This run uses the IHP SG13G2 PDK with a modified .lib file. The gates' delay, capacitance and power values were changed, so the results differ from those of the original IHP SG13G2. The other PDK files (.lef, .gds, wire RC) are unchanged.

**src/rtl/cpu_pkg.sv**
```systemverilog
// Shared opcode map, FSM state codes and ACC mux selects for the CPU control unit.
// Optional feature macro CTRL_JMPC_EN: makes carry jumps 1001/1110 legal (they trap otherwise).
package cpu_pkg;

  typedef logic [1:0] state_t;

  localparam state_t ST_FETCH   = 2'd0;
  localparam state_t ST_DECODE  = 2'd1;
  localparam state_t ST_EXECUTE = 2'd2;
  localparam state_t ST_HALTED  = 2'd3;

  localparam logic [3:0] OP_NOP        = 4'b0000;
  localparam logic [3:0] OP_ADD        = 4'b0001;
  localparam logic [3:0] OP_SUB        = 4'b0010;
  localparam logic [3:0] OP_NOR        = 4'b0011;
  localparam logic [3:0] OP_SHFL       = 4'b0100;
  localparam logic [3:0] OP_SHFR       = 4'b0101;
  localparam logic [3:0] OP_REG_TO_ACC = 4'b0110;
  localparam logic [3:0] OP_IMM_TO_ACC = 4'b0111;
  localparam logic [3:0] OP_ACC_TO_REG = 4'b1000;
  localparam logic [3:0] OP_JMPC_REG   = 4'b1001;
  localparam logic [3:0] OP_JMPZ_REG   = 4'b1010;
  localparam logic [3:0] OP_JMPZ_IMM   = 4'b1011;
  localparam logic [3:0] OP_JMPNZ_REG  = 4'b1100;
  localparam logic [3:0] OP_JMPNZ_IMM  = 4'b1101;
  localparam logic [3:0] OP_JMPC_IMM   = 4'b1110;
  localparam logic [3:0] OP_HALT       = 4'b1111;

  localparam logic [1:0] SELACC_IMM = 2'b00;
  localparam logic [1:0] SELACC_REG = 2'b01;
  localparam logic [1:0] SELACC_ALU = 2'b11;

  // Wide enough to hold ALU_LAT-1 for the largest legal latency (8).
  localparam int CNT_W = 3;

  function automatic logic is_alu_op(input logic [3:0] op);
    return (op == OP_ADD) || (op == OP_SUB) || (op == OP_NOR) ||
           (op == OP_SHFL) || (op == OP_SHFR);
  endfunction

  function automatic logic is_legal_op(input logic [3:0] op);
    logic ok;
    case (op)
`ifdef CTRL_JMPC_EN
      OP_JMPC_REG, OP_JMPC_IMM: ok = 1'b1;
`else
      OP_JMPC_REG, OP_JMPC_IMM: ok = 1'b0;
`endif
      default:                  ok = 1'b1;
    endcase
    return ok;
  endfunction

endpackage

```
**src/rtl/exec_cycle_counter.sv**
```systemverilog
// EXECUTE-phase down-counter: load on DECODE, decrement each EXECUTE cycle,
// 'last' high when the count has reached zero (final EXECUTE cycle).
module exec_cycle_counter
  import cpu_pkg::*;
(
  input  logic             clk,
  input  logic             rst_n,
  input  logic             load,
  input  logic [CNT_W-1:0] load_val,
  input  logic             dec,
  output logic             last
);

  logic [CNT_W-1:0] cnt_q, cnt_d;

  always_comb begin
    cnt_d = cnt_q;
    if (load) begin
      cnt_d = load_val;
    end else if (dec && (cnt_q != '0)) begin
      cnt_d = cnt_q - 1'b1;
    end
  end

  always_ff @(posedge clk or negedge rst_n) begin
    if (!rst_n) begin
      cnt_q <= '0;
    end else begin
      cnt_q <= cnt_d;
    end
  end

  assign last = (cnt_q == '0);

endmodule

```
**src/rtl/cpu_control_unit.sv**
```systemverilog
// Multi-cycle FETCH/DECODE/EXECUTE/HALTED controller for the accumulator datapath.
// Optional feature macro CTRL_JMPC_EN (see cpu_pkg) enables carry-conditional jumps.
module cpu_control_unit
  import cpu_pkg::*;
#(
  parameter int ALU_LAT = 1,
  parameter int OPC_W   = 4
) (
  input  logic             Clk,
  input  logic             reset_n,
  input  logic [OPC_W-1:0] Opcode,
  input  logic             Z,
  input  logic             C,
  input  logic             ImemReady,
  output logic             LoadIR,
  output logic             IncPC,
  output logic             SelPC,
  output logic             LoadPC,
  output logic             LoadReg,
  output logic             LoadAcc,
  output logic [1:0]       SelAcc,
  output logic [OPC_W-1:0] SelALU,
  output logic             Halted,
  output logic             IllegalOp
);

  if ((ALU_LAT < 1) || (ALU_LAT > 8)) begin : g_bad_alu_lat
    $error("cpu_control_unit: ALU_LAT must be in 1..8");
  end
  if (OPC_W < 4) begin : g_bad_opc_w
    $error("cpu_control_unit: OPC_W must be at least 4");
  end

  localparam logic [CNT_W-1:0] CNT_INIT = CNT_W'(ALU_LAT - 1);

  state_t           state_q, state_d;
  logic [OPC_W-1:0] opc_q, opc_d;
  logic             z_q, z_d;
  logic             c_q, c_d;
  logic             ill_q, ill_d;

  logic             cnt_load;
  logic [CNT_W-1:0] cnt_val;
  logic             cnt_dec;
  logic             cnt_last;

  logic [3:0]       opc_in_lo;
  logic             opc_in_upper_nz;
  logic [3:0]       opc_lo;
  logic             take;

  assign opc_in_lo       = Opcode[3:0];
  assign opc_in_upper_nz = ((Opcode >> 4) != '0);
  assign opc_lo          = opc_q[3:0];

  exec_cycle_counter u_exec_cnt (
    .clk      (Clk),
    .rst_n    (reset_n),
    .load     (cnt_load),
    .load_val (cnt_val),
    .dec      (cnt_dec),
    .last     (cnt_last)
  );

  always_comb begin
    state_d  = state_q;
    opc_d    = opc_q;
    z_d      = z_q;
    c_d      = c_q;
    ill_d    = ill_q;
    cnt_load = 1'b0;
    cnt_val  = '0;
    cnt_dec  = 1'b0;
    case (state_q)
      ST_FETCH: begin
        if (ImemReady) begin
          state_d = ST_DECODE;
        end
      end
      ST_DECODE: begin
        opc_d = Opcode;
        z_d   = Z;
        c_d   = C;
        if (opc_in_upper_nz || !is_legal_op(opc_in_lo)) begin
          ill_d   = 1'b1;
          state_d = ST_HALTED;
        end else if (opc_in_lo == OP_HALT) begin
          state_d = ST_HALTED;
        end else begin
          // Non-ALU ops load zero so they leave EXECUTE after a single cycle.
          state_d  = ST_EXECUTE;
          cnt_load = 1'b1;
          cnt_val  = is_alu_op(opc_in_lo) ? CNT_INIT : '0;
        end
      end
      ST_EXECUTE: begin
        if (cnt_last) begin
          state_d = ST_FETCH;
        end else begin
          cnt_dec = 1'b1;
        end
      end
      ST_HALTED: begin
        state_d = ST_HALTED;
      end
      default: begin
        state_d = ST_FETCH;
      end
    endcase
  end

  always_ff @(posedge Clk or negedge reset_n) begin
    if (!reset_n) begin
      state_q <= ST_FETCH;
      opc_q   <= '0;
      z_q     <= 1'b0;
      c_q     <= 1'b0;
      ill_q   <= 1'b0;
    end else begin
      state_q <= state_d;
      opc_q   <= opc_d;
      z_q     <= z_d;
      c_q     <= c_d;
      ill_q   <= ill_d;
    end
  end

  // Outputs see only registered state; ImemReady is the sole live input, and it is
  // gated by reset_n so every strobe is low while reset is held.
  always_comb begin
    LoadIR  = 1'b0;
    IncPC   = 1'b0;
    SelPC   = 1'b0;
    LoadPC  = 1'b0;
    LoadReg = 1'b0;
    LoadAcc = 1'b0;
    SelAcc  = 2'b00;
    SelALU  = '0;
    take    = 1'b0;
    case (state_q)
      ST_FETCH: begin
        LoadIR = ImemReady & reset_n;
      end
      ST_EXECUTE: begin
        case (opc_lo)
          OP_ADD, OP_SUB, OP_NOR, OP_SHFL, OP_SHFR: begin
            SelALU = opc_q;
            if (cnt_last) begin
              LoadAcc = 1'b1;
              SelAcc  = SELACC_ALU;
              IncPC   = 1'b1;
            end
          end
          OP_REG_TO_ACC: begin
            LoadAcc = 1'b1;
            SelAcc  = SELACC_REG;
            IncPC   = 1'b1;
          end
          OP_IMM_TO_ACC: begin
            LoadAcc = 1'b1;
            SelAcc  = SELACC_IMM;
            IncPC   = 1'b1;
          end
          OP_ACC_TO_REG: begin
            LoadReg = 1'b1;
            IncPC   = 1'b1;
          end
          OP_JMPZ_REG, OP_JMPZ_IMM, OP_JMPNZ_REG, OP_JMPNZ_IMM: begin
            take   = ((opc_lo == OP_JMPZ_REG) || (opc_lo == OP_JMPZ_IMM)) ? z_q : !z_q;
            SelPC  = (opc_lo == OP_JMPZ_IMM) || (opc_lo == OP_JMPNZ_IMM);
            LoadPC = take;
            IncPC  = !take;
          end
`ifdef CTRL_JMPC_EN
          OP_JMPC_REG, OP_JMPC_IMM: begin
            take   = c_q;
            SelPC  = (opc_lo == OP_JMPC_IMM);
            LoadPC = take;
            IncPC  = !take;
          end
`endif
          OP_NOP: begin
            IncPC = 1'b1;
          end
          default: begin
            IncPC = 1'b0;
          end
        endcase
      end
      default: begin
        LoadIR = 1'b0;
      end
    endcase
  end

  assign Halted    = (state_q == ST_HALTED);
  assign IllegalOp = ill_q;

endmodule

```
**config.mk**
```make
export PLATFORM = ihp-sg13g2
export DESIGN_NAME = cpu_control_unit
export DESIGN_NICKNAME = d
export VERILOG_FILES = /design/src/rtl/cpu_pkg.sv /design/src/rtl/exec_cycle_counter.sv /design/src/rtl/cpu_control_unit.sv
export SDC_FILE = /design/constraint.sdc
export NUM_CORES = 1
export LEC_CHECK = 0
export ABC_AREA = 1
export BUFFER_PORTS_ARGS = -buffer_cell sg13g2_buf_2
export CAP_MARGIN = 40
export CORE_AREA = 18 18 81 84
export DETAILED_ROUTE_END_ITERATION = 8
export DIE_AREA = 0 0 99 102
export HOLD_SLACK_MARGIN = 0.02
export LIB_FILES = /design/modified/sg13g2_stdcell_typ_1p20V_25C.lib
export PLACE_DENSITY_LB_ADDON = 0.12
export RECOVER_POWER = 100
export SLEW_MARGIN = 20
export SYNTH_ARGS = -nofsm -noshare
export SYNTH_HDL_FRONTEND = slang
export SYNTH_SLANG_ARGS = --single-unit
```
**constraint.sdc**
```tcl
create_clock -name Clk -period 1.7 [get_ports Clk]
set_clock_uncertainty 0.15 [all_clocks]
set_input_delay 0.17 -clock Clk [delete_from_list [all_inputs] [get_ports Clk]]
set_output_delay 0.17 -clock Clk [all_outputs]
set_load 0.005 [all_outputs]
```
**ihp-sg13g2_excerpts/config.mk**
```make
# From ihp-sg13g2/config.mk (excerpt)
# A value set with ?= is a default, which the design's own settings replace.
export DONT_USE_CELLS += \
sg13g2_lgcp_1 \
sg13g2_sighold \
sg13g2_slgcp_1 \
sg13g2_dfrbp_2
export IO_PLACER_V ?= Metal2
export IO_PLACER_H ?= Metal3
export CORE_MARGIN ?= 17.5
export PLACE_DENSITY ?= 0.65
export MIN_ROUTING_LAYER    ?= Metal2
export MAX_ROUTING_LAYER    ?= Metal5
```
**ihp-sg13g2_excerpts/tech.lef**
```lef
# From ihp-sg13g2/lef/sg13g2_tech.lef (excerpt)
LAYER Metal2
  TYPE ROUTING ;
  DIRECTION VERTICAL ;
  PITCH 0.48 ;
  WIDTH 0.20 ;
END Metal2
LAYER Metal3
  TYPE ROUTING ;
  DIRECTION HORIZONTAL ;
  PITCH 0.42 ;
  WIDTH 0.20 ;
END Metal3
LAYER Metal4
  TYPE ROUTING ;
  DIRECTION VERTICAL ;
  PITCH 0.48 ;
  WIDTH 0.20 ;
END Metal4
LAYER Metal5
  TYPE ROUTING ;
  DIRECTION HORIZONTAL ;
  PITCH 0.42 ;
  WIDTH 0.20 ;
END Metal5
# From ihp-sg13g2/lef/sg13g2_stdcell.lef (excerpt)
SITE CoreSite
  CLASS CORE ;
  SIZE 0.48 BY 3.78 ;
END CoreSite
```
**ihp-sg13g2_excerpts/setRC.tcl**
```tcl
# From ihp-sg13g2/setRC.tcl (excerpt)
# Resistance in kohm and capacitance in pF, per um of wire. Final timing uses extracted values instead.
set_layer_rc -layer Metal2 -resistance 2.53519E-03 -capacitance 1.69121E-04
set_layer_rc -layer Metal3 -resistance 1.54329E-03 -capacitance 1.82832E-04
set_layer_rc -layer Metal4 -resistance 6.31424E-04 -capacitance 1.66454E-04
set_layer_rc -layer Metal5 -resistance 6.84051E-04 -capacitance 8.57431E-05
set_wire_rc -signal -resistance 2.07259E-03 -capacitance 1.73072E-04
set_wire_rc -clock -resistance 2.48603E-03 -capacitance 1.44812E-04
```
**ihp-sg13g2_excerpts/modified/cells.lib**
```liberty
/* modified .lib: these are not the original PDK's values */
/* An excerpt, not the whole library; the values are the modified ones that the flow read. It holds,
   for a selection of cell families, the type with the most instances after synthesis of the first
   run. Some cells of the worst setup path after layout of the first run are included. Some of that
   path's arcs have their delay table, with only the index points near the path's slews and loads.
   Further tables are examples, with their first few index points only. Everything else is left out.
   */
/* /design/modified/sg13g2_stdcell_typ_1p20V_25C.lib (modified) */
library (sg13g2_stdcell_typ_1p20V_25C) {
  delay_model : table_lookup;
  capacitive_load_unit (1,pf);
  leakage_power_unit : "1pW";
  time_unit : "1ns";
  voltage_unit : "1V";
  nom_voltage : 1.2;
  power_lut_template (POWER_7x7ds1) {
    variable_1 : input_transition_time;
    variable_2 : total_output_net_capacitance;
  }
  lu_table_template (TIMING_DELAY_7x7ds1) {
    variable_1 : input_net_transition;
    variable_2 : total_output_net_capacitance;
  }
  power_lut_template (passive_POWER_7x1ds1) {
    variable_1 : input_transition_time;
  }
  cell (sg13g2_a21oi_1) {
    area : 9.072;
    cell_leakage_power : 93.8711;
    pin (Y) {
      direction : "output";
      function : "!((A1*A2)+B1)";
      max_capacitance : 0.3;
      timing () {
        related_pin : "A1";
        timing_sense : negative_unate;
        timing_type : combinational;
        cell_rise (TIMING_DELAY_7x7ds1) {
          index_1 ("0.0186, 0.0966, 0.174");
          index_2 ("0.001, 0.0234");
          values ( \
            "0.0516012, 0.196573", \
            "0.0799126, 0.232278", \
            "0.0954103, 0.262297" \
          );
        }
      }
    }
    pin (A1) {
      direction : "input";
      capacitance : 0.002381;
    }
    pin (A2) {
      direction : "input";
      capacitance : 0.0024091;
    }
    pin (B1) {
      direction : "input";
      capacitance : 0.00227385;
    }
  }
  cell (sg13g2_buf_1) {
    area : 7.2576;
    cell_leakage_power : 163.269;
    pin (X) {
      direction : "output";
      function : "A";
      max_capacitance : 0.3;
    }
    pin (A) {
      direction : "input";
      capacitance : 0.00174281;
    }
  }
  cell (sg13g2_buf_2) {
    area : 9.072;
    pin (X) {
      direction : "output";
      function : "A";
      max_capacitance : 0.6;
      timing () {
        related_pin : "A";
        timing_sense : positive_unate;
        timing_type : combinational;
        cell_rise (TIMING_DELAY_7x7ds1) {
          index_1 ("0.0186, 0.0966, 0.174");
          index_2 ("0.001, 0.0468");
          values ( \
            "0.0493401, 0.111058", \
            "0.0822874, 0.144956", \
            "0.103605, 0.167578" \
          );
        }
      }
    }
    pin (A) {
      direction : "input";
      capacitance : 0.00201683;
    }
  }
  cell (sg13g2_dfrbpq_1) {
    area : 48.9888;
    cell_leakage_power : 714.722;
    pin (Q) {
      direction : "output";
      function : "IQ";
      max_capacitance : 0.3;
      timing () {
        related_pin : "CLK";
        timing_sense : non_unate;
        timing_type : rising_edge;
        cell_rise (TIMING_DELAY_7x7ds1) {
          index_1 ("0.0186, 0.0966, 0.174");
          index_2 ("0.001, 0.0234");
          values ( \
            "0.196953, 0.279161", \
            "0.244293, 0.327225", \
            "0.276636, 0.359415" \
          );
        }
      }
    }
    pin (CLK) {
      direction : "input";
      capacitance : 0.00282507;
      internal_power () {
        rise_power (passive_POWER_7x1ds1) {
          index_1 ("0.0186, 0.0966, 0.174");
          values ( \
            "0.0140294, 0.0135388, 0.0135724" \
          );
        }
      }
    }
    pin (D) {
      direction : "input";
      capacitance : 0.00144801;
    }
    pin (RESET_B) {
      direction : "input";
      capacitance : 0.00518839;
    }
    ff (IQ,IQN) {
      clear : "RESET_B'";
      clocked_on : "CLK";
      next_state : "D";
    }
  }
  cell (sg13g2_inv_1) {
    area : 5.4432;
    cell_leakage_power : 59.223;
    pin (Y) {
      direction : "output";
      function : "!(A)";
      max_capacitance : 0.3;
      timing () {
        related_pin : "A";
        timing_sense : negative_unate;
        timing_type : combinational;
        cell_fall (TIMING_DELAY_7x7ds1) {
          index_1 ("0.0186, 0.0966, 0.174");
          index_2 ("0.001, 0.0234, 0.039");
          values ( \
            "0.0171001, 0.0620475, 0.0916829", \
            "0.0341284, 0.101351, 0.133715", \
            "0.0433498, 0.13063, 0.168708" \
          );
        }
      }
      internal_power () {
        related_pin : "A";
        rise_power (POWER_7x7ds1) {
          index_1 ("0.0186, 0.0966");
          index_2 ("0.001, 0.0234, 0.039");
          values ( \
            "0.00206498, 0.00265544, 0.00264732", \
            "0.00206437, 0.00232676, 0.00243101" \
          );
        }
      }
    }
    pin (A) {
      direction : "input";
      capacitance : 0.00249468;
    }
  }
  cell (sg13g2_nand2_1) {
    area : 7.2576;
    cell_leakage_power : 99.1196;
    pin (Y) {
      direction : "output";
      function : "!(A*B)";
      max_capacitance : 0.3;
      internal_power () {
        related_pin : "B";
        rise_power (POWER_7x7ds1) {
          index_1 ("0.0186, 0.0966");
          index_2 ("0.001, 0.0234");
          values ( \
            "0.00203324, 0.00218702", \
            "0.00187423, 0.00204513" \
          );
        }
      }
    }
    pin (A) {
      direction : "input";
      capacitance : 0.00210673;
    }
    pin (B) {
      direction : "input";
      capacitance : 0.00217403;
    }
  }
  cell (sg13g2_nand3_1) {
    area : 9.072;
    pin (Y) {
      direction : "output";
      function : "!(A*B*C)";
      max_capacitance : 0.3;
      timing () {
        related_pin : "B";
        timing_sense : negative_unate;
        timing_type : combinational;
        cell_rise (TIMING_DELAY_7x7ds1) {
          index_1 ("0.0186, 0.0966");
          index_2 ("0.001, 0.0234");
          values ( \
            "0.0221529, 0.0698215", \
            "0.0427852, 0.102317" \
          );
        }
        cell_fall (TIMING_DELAY_7x7ds1) {
          index_1 ("0.0186, 0.0966");
          index_2 ("0.001, 0.0234");
          values ( \
            "0.0399861, 0.141482", \
            "0.0594757, 0.167299" \
          );
        }
      }
    }
    pin (A) {
      direction : "input";
      capacitance : 0.00210223;
    }
    pin (B) {
      direction : "input";
      capacitance : 0.00219693;
    }
    pin (C) {
      direction : "input";
      capacitance : 0.00217479;
    }
  }
  cell (sg13g2_nor3_1) {
    area : 9.072;
    cell_leakage_power : 81.7723;
    pin (Y) {
      direction : "output";
      function : "!(A+B+C)";
      max_capacitance : 0.3;
      timing () {
        related_pin : "A";
        timing_sense : negative_unate;
        timing_type : combinational;
        cell_rise (TIMING_DELAY_7x7ds1) {
          index_1 ("0.0186, 0.0966");
          index_2 ("0.001, 0.0234, 0.039");
          values ( \
            "0.0867463, 0.31143, 0.46572", \
            "0.115644, 0.342372, 0.497146" \
          );
        }
      }
    }
    pin (A) {
      direction : "input";
      capacitance : 0.00222813;
    }
    pin (B) {
      direction : "input";
      capacitance : 0.00223647;
    }
    pin (C) {
      direction : "input";
      capacitance : 0.00214508;
    }
  }
  cell (sg13g2_o21ai_1) {
    area : 9.072;
    cell_leakage_power : 101.312;
    pin (Y) {
      direction : "output";
      function : "!((A1+A2)*B1)";
      max_capacitance : 0.3;
      timing () {
        related_pin : "A1";
        timing_sense : negative_unate;
        timing_type : combinational;
        cell_rise (TIMING_DELAY_7x7ds1) {
          index_1 ("0.0186, 0.0966, 0.174");
          index_2 ("0.001, 0.0234, 0.039");
          values ( \
            "0.0842203, 0.28177, 0.41704", \
            "0.120139, 0.3226, 0.458227", \
            "0.143494, 0.357544, 0.493667" \
          );
        }
      }
    }
    pin (A1) {
      direction : "input";
      capacitance : 0.00367499;
    }
    pin (A2) {
      direction : "input";
      capacitance : 0.00364125;
    }
    pin (B1) {
      direction : "input";
      capacitance : 0.0034985;
    }
  }
  cell (sg13g2_tielo) {
    area : 7.2576;
    cell_leakage_power : 91.3998;
    pin (L_LO) {
      direction : "output";
      function : "0";
    }
  }
}
```
Results with the modified .lib:
### Use of the excerpt's cells after synthesis of the first run

Cells by type:

| library cell | count | total area (µm²) |
|---|---|---|
| nand2_1 | 25 | 181.4 |
| inv_1 | 16 | 87.1 |
| nand3_1 | 14 | 127.0 |
| dfrbpq_1 | 11 | 538.9 |
| o21ai_1 | 6 | 54.4 |
| nor3_1 | 3 | 27.2 |
| a21oi_1 | 2 | 18.1 |
| buf_1 | 1 | 7.3 |
| tielo | 1 | 7.3 |
| other types (6) | 24 | 232.2 |
| total | 103 | 1,281.0 |

### Worst setup path after layout of the first run, arc by arc

Loads are pin plus wire capacitance. Wire resistance can move a delay away from a plain table lookup.

| launch | value |
|---|---|
| path kind | register -> output |
| launch clock arrival | 0.1410 ns |

Arcs:

| library cell | timing arc | edges | wire delay to the input (ns) | slew at the input (ns) | fanout | load (pF) | cell delay (ns) | arrival at the output (ns) |
|---|---|---|---|---|---|---|---|---|
| dfrbpq_1 | CLK->Q | rise->rise | 0.0000 | 0.0535 | 6 | 0.0208 | 0.2908 | 0.4318 |
| inv_1 | A->Y | rise->fall | 0.0002 | 0.1152 | 4 | 0.0158 | 0.0840 | 0.5160 |
| nand3_1 | B->Y | fall->rise | 0.0001 | 0.0644 | 4 | 0.0141 | 0.0661 | 0.5821 |
| nand3_1 | B->Y | rise->fall | 0.0002 | 0.0582 | 4 | 0.0113 | 0.0980 | 0.6804 |
| nand2_1 | A->Y | fall->rise | 0.0001 | 0.0863 | 1 | 0.0026 | 0.0351 | 0.7156 |
| nand2_1 | A->Y | rise->fall | 0.0000 | 0.0261 | 1 | 0.0032 | 0.0313 | 0.7470 |
| inv_1 | A->Y | fall->rise | 0.0000 | 0.0292 | 2 | 0.0072 | 0.0358 | 0.7828 |
| nand2_2 | A->Y | rise->fall | 0.0000 | 0.0323 | 1 | 0.0076 | 0.0348 | 0.8177 |
| inv_2 | A->Y | fall->rise | 0.0001 | 0.0271 | 1 | 0.0037 | 0.0204 | 0.8382 |
| buf_2 | A->X | rise->rise | 0.0000 | 0.0144 | 1 | 0.0078 | 0.0567 | 0.8948 |

| at the end point | value |
|---|---|
| arrival time | 0.8950 ns |
| required time | 1.3800 ns |
| slack | 0.4850 ns |

Results with the modified .lib:
==> summary.md, run 1 <==
| Metric | Value |
|---|---|
| Status | `completed` |
| Max Transition Viols Final | `0` |
| Initial Util | `0.319` |
| Element type at the critical path end | `output port` |
| CTS root buffer | `buf_2` |
| Metal4 wire length | `12 um` |
| RePlAce Congestion | `0.493` |
| DRC viols | `0` |
| Crit Path Category | `register to output port` |
| Final wirelength | `2180 um` |
| Total grt overflow | `0` |
| Hold-fix buffers at CTS | `0` |
| Htree depth | `1` |
| Worst Hold Launch | `Z` |
| ANT nets after route | `0` |
| Post-synth top area cell | `dfrbpq_1` |
| WL Metal2 | `1260 um` |
| Leakage power total | `247 nW` |
| Final Hold Viols | `0` |
| Slew Limit Headroom | `0.937` |
| YS warnings | `1` |
| Max Fclk | `823 MHz` |
| Post-synth top area share | `0.421` |
| Synthesized flop and latch total | `11` |
| Max-fanout violation count | `0` |
| # rows | `17` |
| Post-synthesis sequential area ratio | `0.421` |
| Min-Delay Path Depth | `3` |
| Ports | `23` |
| Critical Path RT | `1380 ps` |
| Worst min path class | `input port to register` |
| R2r startpoint | `state_q[0]$_DFFE_PN0P_` |
| CTS tree | `done` |
| Initial antenna violation count | `0` |
| Synth Instances | `103` |
| Crit path max-delay family | `flip-flops` |
| Post-Synthesis Cell Area | `0.00128 mm2` |
| Pre-antenna DRT Iters | `3` |
| Clk sinks | `11` |
| # setup viols final | `0` |
| CTS Buffer Depth | `2` |
| Vias per std cell | `4.88` |
| Final nets | `138` |
| Place WS | `695 ps` |
| Starting DRC count in detailed routing | `32` |
| # Taps | `0` |
| Largest net degree at the start of global routing | `9` |
| Die width | `99 um` |
| First-pass GRT wire length | `3560 um` |
| Synth top area cells | `dfrbpq_1, nand2_1, nand3_1, inv_1, inv_4` |
| PD cells | `732 mW/mm2` |
| Postcts setup bufs | `0` |
| Worst-margin pin slew | `159 ps` |
| Critical Path Start | `opc_lo[1]$_DFFE_PN0P_` |
| Final setup TNS | `0 ps` |
| Dpl cells | `124` |
| Share of cells above drive strength 1 | `0.195` |
| Total track usage | `0.0324` |
| Part of the cycle the worst path needs | `0.715` |
| Number of global-route vias before repair | `653` |
| Post-Syn Nets | `112` |
| Area grow syn2layout | `15.0%` |
| Most frequent cells in the layout | `nand2_1, inv_1, nand3_1, buf_2` |
| Wire length per cell | `17.0 um` |
| Commonest non-fill, non-tap cell in the layout | `nand2_1` |
| CTS Buf Count | `3` |
| Crit path cell chain | `inv_1 -> nand3_1 -> nand3_1 -> nand2_1 -> nand2_1 -> inv_1 -> nand2_2 -> inv_2 -> buf_2` |
| Die area | `0.0101 mm2` |
| # diodes | `0` |
| Slowest cell on crit path | `dfrbpq_1` |
| # port buffers | `20` |
| Core Region | `0.00401 mm2` |
| Min cycle time layout | `1210 ps` |
| Skew-Pair Late Insertion Delay | `140 ps` |
| CP arrival | `890 ps` |
| Levels on crit path | `9` |
| Final cell count without fillers | `128` |
| Peak VDD IR | `7.62 mV` |
| Clk slew on worst S/H paths | `50 ps` |
| PostCTS Resize Cnt | `0` |
| DR vias | `625` |
| Routed length on Metal3 | `904 um` |
| Max Cap Viol | `0` |
| Crit path max fanout | `6` |
| CP Buf/Inv Count | `4` |
| Die Ht | `102 um` |
| Startpoint Class | `register` |
| Mean Syn Cell Area | `12.4 um2` |
| Max incr delay on CP | `290 ps` |
| Synth unique cells | `15` |
| Worst-case reg-to-reg path depth | `9` |
| RSZ-0062 raised after global routing | `no` |
| Final HPWL DP | `1860 um` |
| Final worst-path setup slack | `485 ps` |
==> Yosys cell counts <==
| library cell | number |
|---|---|
| nand2_1 | 25 |
| inv_1 | 16 |
| nand3_1 | 14 |
| dfrbpq_1 | 11 |
| inv_2 | 7 |
| o21ai_1 | 6 |
| inv_4 | 5 |
| nand2_2 | 5 |
| nand4_1 | 4 |
| nor3_1 | 3 |
| a21oi_1 | 2 |
| nand2b_1 | 2 |
| buf_1 | 1 |
| nor4_1 | 1 |
| tielo | 1 |
==> final timing paths <==
path                                                         to  slack [ps]
worst min register to register  u_exec_cnt.cnt_q[2]$_DFFE_PN0P_         180
max in group asynchronous                       z_q$_DFFE_PN0P_        1020
worst max register to register  u_exec_cnt.cnt_q[1]$_DFFE_PN0P_         680
worst max-delay path                                  SelAcc[0]         490
min in group asynchronous                 IllegalOp$_DFFE_PN0P_         150
worst min-delay path                            z_q$_DFFE_PN0P_          30
==> routing by layer <==
layer | global-route usage | up-vias | part of all wire
Metal5 | 0 | - | 0
Metal4 | 0 | 0 | 0.0055
Metal3 | 0.0461 | 5 | 0.41
Metal2 | 0.0879 | 246 | 0.58
Metal1 | - | 374 | -
==> metrics by stage <==
stage / power [mW] / area (um2) / utilization / hold slack, ps
2_1_floorplan: 0.882 / 1280 / - / 133
3_3_place_gp: 1.01 / 1470 / 0.367 / 155
3_5_place_dp: 1.01 / 1470 / 0.367 / 159
4_1_cts: 1.12 / 1510 / 0.377 / 35.1
5_1_grt: 1.16 / 1470 / 0.367 / 24.4
6_report: 1.08 / 1470 / 0.367 / 34.5
==> layout make-up <==
cell class	count	area, um2
timing repair buffer	22	180
multi-input combinational	62	524
clock buffer	4	41.7
tie	1	7.26
sequential	11	539
inverter	28	181
fill	287	2540
==> cells by family (layout without fill, tap and decap cells) <==
kind of cell           Yosys count  count (layout)  synth area share
buffers and inverters           29              54             0.156
and+or+nand+nor                 54              54             0.361
AOI/OAI and AO/OA                8               8            0.0567
other                            1               1           0.00567
DFF                             11              11             0.421
==> report_power, final <==
part,internal [mW],total (mW),switching (mW)
registers,0.582,0.630,0.0477
clock network,0.0557,0.108,0.0525
logic,0.154,0.341,0.187
==> registers in the layout (all words and copies together), names as in the netlist <==
name	flops
IllegalOp	1
opc_lo	4
state_q	2
u_exec_cnt.cnt_q	3
z_q	1
==> tightest hold or removal path: cells and delay by family <==
family	cells	cell delay [ps]
buffers and inverters	1	50
AO/OA/AOI/OAI	1	40
AND/OR/NAND/NOR	1	30
Note: power is estimated with default switching activity, not from simulation.
==> inputs of run 2 (changes only) <==
Settings changed: ABC_AREA 1 to 0.
Clock period 1.7 ns to 1.3 ns, I/O delays scaled along.
Results with the modified .lib:
==> summary.md, run 2 <==
| Metric | Value |
|---|---|
| Status | `completed` |
| Vias per std cell | `5.40 (+11%)` |
| Dpl cell area | `0.00137 mm2 (-6.9%)` |
| Total track usage | `0.0371 (+0.00469)` |
| Clk slew on worst S/H paths | `60 ps (about the same)` |
| Starting DRC count in detailed routing | `31 (-3.1%)` |
| CTS Buffer Depth | `2 (unchanged)` |
| Max incr delay on CP | `260 ps (-30 ps)` |
| # rows | `17 (unchanged)` |
| DRC viols | `0 (unchanged)` |
| Final wirelength | `2390 um (+9.7%)` |
| Leakage power total | `250 nW (+1.3%)` |
| Max Fclk | `848 MHz` |
| YS warnings | `1 (unchanged)` |
| First-pass GRT wire length | `4060 um (+14%)` |
| Core Region | `0.00401 mm2 (unchanged)` |
| Max Transition Viols Final | `0 (unchanged)` |
| Initial Util | `0.297 (-0.0226)` |
| # setup viols final | `0 (unchanged)` |
| # diodes | `0 (unchanged)` |
| Post-synth top area cell | `dfrbpq_1` |
| Worst min path class | `input port to register` |
| Slew Limit Headroom | `0.927 (-0.00981)` |
| Multi-input logic area | `582 um2 (+11%)` |
| Crit path cell chain | `nor3_2 -> nand3_1 -> and2_1 -> a21oi_2 -> buf_1` |
| Post-synth top area share | `0.453 (+0.0321)` |
| Initial antenna violation count | `0 (unchanged)` |
| RSZ-0062 raised after global routing | `no` |
| Crit path max fanout | `4 (-2)` |
| Ports | `23 (unchanged)` |
| Metal4 wire length | `0 um (-100%)` |
| Critical Path RT | `1020 ps (-360 ps)` |
| Post-Syn Nets | `87 (-22%)` |
| Largest net degree at the start of global routing | `9 (unchanged)` |
| Die area | `0.0101 mm2 (unchanged)` |
| Post-synth top cells | `dfrbpq_1, inv_1, o21ai_1, nor2_1` |
| # Taps | `0 (unchanged)` |
| Final nets | `117 (-15%)` |
| Max FFs per register | `4 (unchanged)` |
| Share of cells above drive strength 1 | `0.262 (+0.0664)` |
| Final HPWL DP | `1940 um (+4.6%)` |
| Area grow syn2layout | `22.7%` |
| Pre-antenna DRT Iters | `3 (unchanged)` |
| Peak VDD IR | `6.45 mV (-15%)` |
| Mean Syn Cell Area | `15.3 um2 (+23%)` |
| WL Metal2 | `1350 um (+7.0%)` |
| Clk sinks | `11 (unchanged)` |
| CTS Buf Count | `3 (unchanged)` |
| Slowest cell on crit path | `dfrbpq_2` |
| Wire length per cell | `22.4 um (+31%)` |
| CTS root buffer | `buf_2` |
| Worst-margin pin slew | `184 ps (+24.6 ps)` |
| Die width | `99 um (unchanged)` |
| Skew-Pair Late Insertion Delay | `140 ps (about the same)` |
| Fill count | `279 (-2.8%)` |
| Die Ht | `102 um (unchanged)` |
| # port buffers | `20 (unchanged)` |
| Commonest non-fill, non-tap cell in the layout | `buf_2` |
| Post-Synthesis Cell Area | `0.00119 mm2 (-7.1%)` |
| Synthesized flop and latch total | `11 (unchanged)` |
| Sequential cell area | `548 um2 (+1.7%)` |
| Final Hold Viols | `0 (unchanged)` |
| Crit Path Category | `register to output port` |
| Routed length on Metal3 | `1040 um (+15%)` |
| Htree depth | `1 (unchanged)` |
| Final instance area | `0.00146 mm2 (-0.86%)` |
| Startpoint Class | `register` |
| PD cells | `1060 mW/mm2 (+45%)` |
| RePlAce Congestion | `0.483 (-1.9%)` |
| Element type at the critical path end | `output port` |
| Max-fanout violation count | `0 (unchanged)` |
| Synth Instances | `78 (-24%)` |
| Synth unique cells | `25 (+10)` |
| Predominant post-synthesis flop cell | `dfrbpq_1` |
| Part of the cycle the worst path needs | `0.907` |
| Min cycle time layout | `1180 ps` |
| Final cell count without fillers | `107 (-16%)` |
| CTS tree | `done` |
| ANT nets after route | `0 (unchanged)` |
| Total grt overflow | `0 (unchanged)` |
| Post-synthesis sequential area ratio | `0.453 (+0.0321)` |
| Dpl cells | `98 (-21%)` |
| Final setup TNS | `0 ps (unchanged)` |
| DR vias | `578 (-7.5%)` |
| Number of global-route vias before repair | `637 (-2.5%)` |
| Top-count cell post-synth | `dfrbpq_1` |
| CP arrival | `900 ps (about the same)` |
| Most frequent cells in the layout | `buf_2, buf_1, inv_1, o21ai_1` |
| Max Cap Viol | `0 (unchanged)` |
| Synth top area cells | `dfrbpq_1, mux2_1, o21ai_1, a21oi_1, nor3_1` |
-- run 2: changes by cell type in the layout (fill, tap and decap cells not counted), moves of 4 or more --
cell / before / now
dfrbpq_1: 11 / 6
dfrbpq_2: 0 / 5
inv_1: 20 / 7
inv_2: 4 / 0
inv_4: 4 / 0
mux2_1: 0 / 4
nand2_1: 28 / 5
nand3_1: 14 / 3
nand4_1: 4 / 0
nor2_1: 0 / 5
-- run 2: timing repair --
| item | 4_1_cts | 5_1_grt |
|---|---|---|
| setup endpoints to repair | 0 | 5 |
| hold endpoints to repair | 2 | 0 |
| hold buffers | 2 | 0 |
| setup buffers | 0 | 3 |
| gates resized for setup | 0 | 7 |
-- run 2: worst max-delay path: cells and delay by family, from the launching register on --
family	cells	cell delay, ps
simple gates	3	370
compound gates	1	60
flops	1	260
buf+inv	1	70
-- run 2: path summary, 6_finish.rpt --
kind / from / endpoint / slack [ps] / cells after the start
worst max-delay path: u_exec_cnt.cnt_q[1]$_DFFE_PN0P_ / IncPC / 120 / 5
worst min-delay path: Z / z_q$_DFFE_PN0P_ / 60 / 2
worst max register to register: state_q[0]$_DFFE_PN0P_ / IllegalOp$_DFFE_PN0P_ / 190 / 4
worst min register to register: IllegalOp$_DFFE_PN0P_ / IllegalOp$_DFFE_PN0P_ / 210 / 1
max in group asynchronous: reset_n / z_q$_DFFE_PN0P_ / 640 / 2
min in group asynchronous: reset_n / u_exec_cnt.cnt_q[1]$_DFFE_PN0P_ / 180 / 1
-- run 2: kinds of logic (layout without fill, tap and decap cells) --
family,after synthesis,in the layout,share of synthesized area
buffers and inverters,10,39,0.0534
flip-flops,11,11,0.453
AO/OA/AOI/OAI,16,16,0.137
multiplexers,4,4,0.0610
other,1,1,0.00610
AND/OR/NAND/NOR,36,36,0.290
-- run 2: metal layers --
layer,vias to the layer above,track usage,share of wire
Metal5,-,0,0
Metal4,0,0,0
Metal3,0,0.0569,0.43
Metal2,248,0.0954,0.56
Metal1,330,-,-
-- run 2: area by class of cell --
cell class,count,share of cell area
Timing Repair Buffer,28,0.166
Tie cell,1,0.00497
Clock buffer,4,0.0286
Sequential cell,11,0.375
Multi-Input combinational cell,56,0.399
Inverter,7,0.0261
-- run 2: per-stage QoR --
stage | hold WS [ps] | power [mW] | worst slack, ps | utilization
6_report | 60.8 | 1.55 | 121 | 0.364
3_5_place_dp | 157 | 1.42 | 214 | 0.341
2_1_floorplan | 89.7 | 1.23 | 358 | -
4_1_cts | 56.3 | 1.56 | 25.0 | 0.360
5_1_grt | 53.7 | 1.67 | 3.47 | 0.364
3_3_place_gp | 159 | 1.42 | 212 | 0.341
-- run 2: power breakdown --
| group | switching [mW] | internal, mW |
|---|---|---|
| clock network | 0.0728 | 0.0730 |
| registers | 0.0825 | 0.802 |
| logic | 0.231 | 0.284 |
| total | 0.387 | 1.16 |
==> inputs of run 3 (changes only) <==
Settings changed: CAP_MARGIN 40 to default, CELL_PAD_IN_SITES_DETAIL_PLACEMENT from default to 1, CELL_PAD_IN_SITES_GLOBAL_PLACEMENT from default to 1, SYNTH_HIERARCHICAL from default to 1.
Results with the modified .lib:
==> summary.md, run 3 <==
| Metric | Value |
|---|---|
| Clk sinks | `11 (unchanged)` |
| CTS tree | `done` |
| Status | `complete, but fails checks` |
| CP Buf/Inv Count | `2 (+1)` |
| Fin util | `0.410 (+0.0452)` |
| Post-synth top area cell | `dfrbpq_1` |
| DRC viols | `0 (unchanged)` |
| Final Total Pwr | `1.91 mW (+24%)` |
| Synth Instances | `83 (+6.4%)` |
| Pre-antenna DRT Iters | `4 (+1)` |
| Place WS | `77.3 ps (-137 ps)` |
| Die width | `99 um (unchanged)` |
| Crit path max fanout | `4 (unchanged)` |
| # setup viols final | `1 (+1)` |
| Synth top area cells | `dfrbpq_1, mux2_1, a21oi_1, o21ai_1, nor2_1` |
| Final nets | `138 (+18%)` |
| Sequential share of power | `0.501 (-0.071)` |
| # port buffers | `20 (unchanged)` |
| # rows | `17 (unchanged)` |
| Clk slew on worst S/H paths | `60 ps (about the same)` |
| Mean Syn Cell Area | `15.2 um2 (-0.44%)` |
| Startpoint Class | `register` |
| Slowest cell on crit path | `dfrbpq_1` |
| Dpl cells | `116 (+18%)` |
| Combinational power share | `0.423 (+0.090)` |
| Crit Path Category | `register to output port` |
| DR vias | `674 (+17%)` |
| Vias per std cell | `5.27 (-2.5%)` |
| Synth unique cells | `23 (-8.0%)` |
| Most frequent cells in the layout | `buf_2, buf_1, nor2_1, a21oi_1` |
| Post-synth top cells | `dfrbpq_1, a21oi_1, nor2_1` |
| Switching Power | `479 uW (+24%)` |
| Synthesized flop and latch total | `11 (unchanged)` |
| Core Region | `0.00401 mm2 (unchanged)` |
| Final wirelength | `2790 um (+16%)` |
| Leakage power total | `218 nW (-13%)` |
| Element type at the critical path end | `output port` |
| Post-Route Hold Slack | `59.1 ps (-1.72 ps)` |
| Final worst-path setup slack | `-0.649 ps (-121 ps)` |
| YS warnings | `4 (+3)` |
| Failing checks | `negative setup slack` |
| Max FFs per register | `4 (unchanged)` |
| CTS Buffer Depth | `2 (unchanged)` |
| Part of the cycle the worst path needs | `1.00 (+0.0934)` |
| Ports | `23 (unchanged)` |
| Wire length per cell | `21.8 um (-2.7%)` |
| RSZ-0062 raised after global routing | `yes` |
| Post-Synthesis Cell Area | `0.00126 mm2 (+5.9%)` |
| ANT nets after route | `0 (unchanged)` |
| Initial Util | `0.314 (+0.0176)` |
| Dpl cell area | `0.00153 mm2 (+12%)` |
| CTS Buf Count | `3 (unchanged)` |
| Post-synth top area share | `0.427 (-0.0254)` |
| Worst-margin pin slew | `165 ps (-18.9 ps)` |
| First-pass GRT wire length | `4340 um (+6.9%)` |
| Max incr delay on CP | `250 ps (about the same)` |
| Final cell count without fillers | `128 (+20%)` |
| Final setup TNS | `-0.649 ps (-0.649 ps)` |
| CTS root buffer | `buf_2` |
| CP arrival | `1020 ps (+120 ps)` |
| Final Hold Viols | `0 (unchanged)` |
| # Taps | `0 (unchanged)` |
| Clock Power Share | `0.077 (-0.017)` |
| Design internal power | `1.43 mW (+24%)` |
| PD cells | `1170 mW/mm2 (+10%)` |
| Initial antenna violation count | `0 (unchanged)` |
| Total track usage | `0.0383 (+0.00115)` |
| Post-synthesis sequential area ratio | `0.427 (-0.0254)` |
| Htree depth | `1 (unchanged)` |
| Predominant post-synthesis flop cell | `dfrbpq_1` |
| Number of global-route vias before repair | `726 (+14%)` |
| Crit path max-delay family | `simple AND/OR/NAND/NOR gates` |
| Final HPWL DP | `2170 um (+12%)` |
| Worst min path class | `input port to register` |
| Crit path cell chain | `buf_1 -> nor2b_2 -> nand2_2 -> a21oi_1 -> and3_1 -> buf_2` |
| Critical Path RT | `1020 ps (about the same)` |
| Starting DRC count in detailed routing | `18 (-42%)` |
| Total grt overflow | `0 (unchanged)` |
| Sw Ratio | `0.251 (+0.000673)` |
| Slew Limit Headroom | `0.934 (+0.00754)` |
| Commonest non-fill, non-tap cell in the layout | `buf_2` |
| Min cycle time layout | `1300 ps (+121 ps)` |
| Area grow syn2layout | `30.2%` |
| Final instance area | `0.00164 mm2 (+12%)` |
| Max-fanout violation count | `0 (unchanged)` |
| Die Ht | `102 um (unchanged)` |
| Max Transition Viols Final | `0 (unchanged)` |
| R2R setup slack | `80 ps (-110 ps)` |
| Largest net degree at the start of global routing | `9 (unchanged)` |
| Max Cap Viol | `0 (unchanged)` |
| Max Fclk | `769 MHz (-9.3%)` |
| Top-count cell post-synth | `dfrbpq_1` |
| RePlAce Congestion | `0.463 (-4.1%)` |
| Skew-Pair Late Insertion Delay | `140 ps (about the same)` |
| Share of cells above drive strength 1 | `0.266 (+0.00394)` |
| # diodes | `0 (unchanged)` |
| Die area | `0.0101 mm2 (unchanged)` |
| Peak VDD IR | `5.91 mV (-8.3%)` |
-- run 3: layout make-up --
class,instances,area (um2)
Clock buffer,4,41.7
Inverter,7,38.1
Tie cell,4,29.0
Fill cell,311,2370
Multi-Input combinational cell,62,653
Sequential cell,11,546
Timing Repair Buffer,40,334
-- run 3: power by group through the flow --
stage | clock network (mW) | logic (mW) | registers (mW)
final | 0.146 | 0.809 | 0.958
after global routing | 0.165 | 0.906 | 0.979
after CTS | 0.151 | 0.801 | 0.948
after detailed placement | 0 | 0.764 | 0.959
after global placement | 0 | 0.743 | 0.961
after floorplan | 0 | 0.530 | 0.938
-- run 3: what timing repair did --
action / 4_1_cts / 5_1_grt
endpoints found under the hold margin: 1 / 0
setup buffers: 4 / 3
gates resized for setup: 1 / 4
endpoints found under the setup margin: 2 / 6
hold buffers: 1 / 0
-- run 3: kinds of logic (layout without fill, tap and decap cells) --
family,after synthesis,after routing,share of synthesized area
AOI/OAI and AO/OA,19,19,0.147
buffers and inverters,9,51,0.0547
and+or+nand+nor,36,36,0.265
muxes,7,7,0.101
other,1,4,0.00576
DFF,11,11,0.427
-- run 3: worst reg2reg max path: cells and delay by family, from the launching register on --
kind	cells	stage delay [ps]
buf+inv	1	30
flops	1	230
simple gates	3	300
mux	2	380
-- run 3: metal layers --
layer / wire (um) / vias to the layer above / track usage
Metal3: 1080 / 2 / 0.0546
Metal5: 0 / - / 0
Metal2: 1710 / 298 / 0.103
Metal4: 2 / 0 / 0
Metal1: - / 374 / -
-- run 3: worst paths after layout --
kind	from	end	cells after the start
worst min register to register	IllegalOp$_DFFE_PN0P_	IllegalOp$_DFFE_PN0P_	1
worst max register to register	state_q[0]$_DFFE_PN0P_	u_exec_cnt/cnt_q[1]$_DFFE_PN0P_	6
worst max-delay path	state_q[1]$_DFFE_PN0P_	SelAcc[1]	6
min in group asynchronous	reset_n	state_q[0]$_DFFE_PN0P_	1
worst min-delay path	Z	z_q$_DFFE_PN0P_	2
max in group asynchronous	reset_n	IllegalOp$_DFFE_PN0P_	2
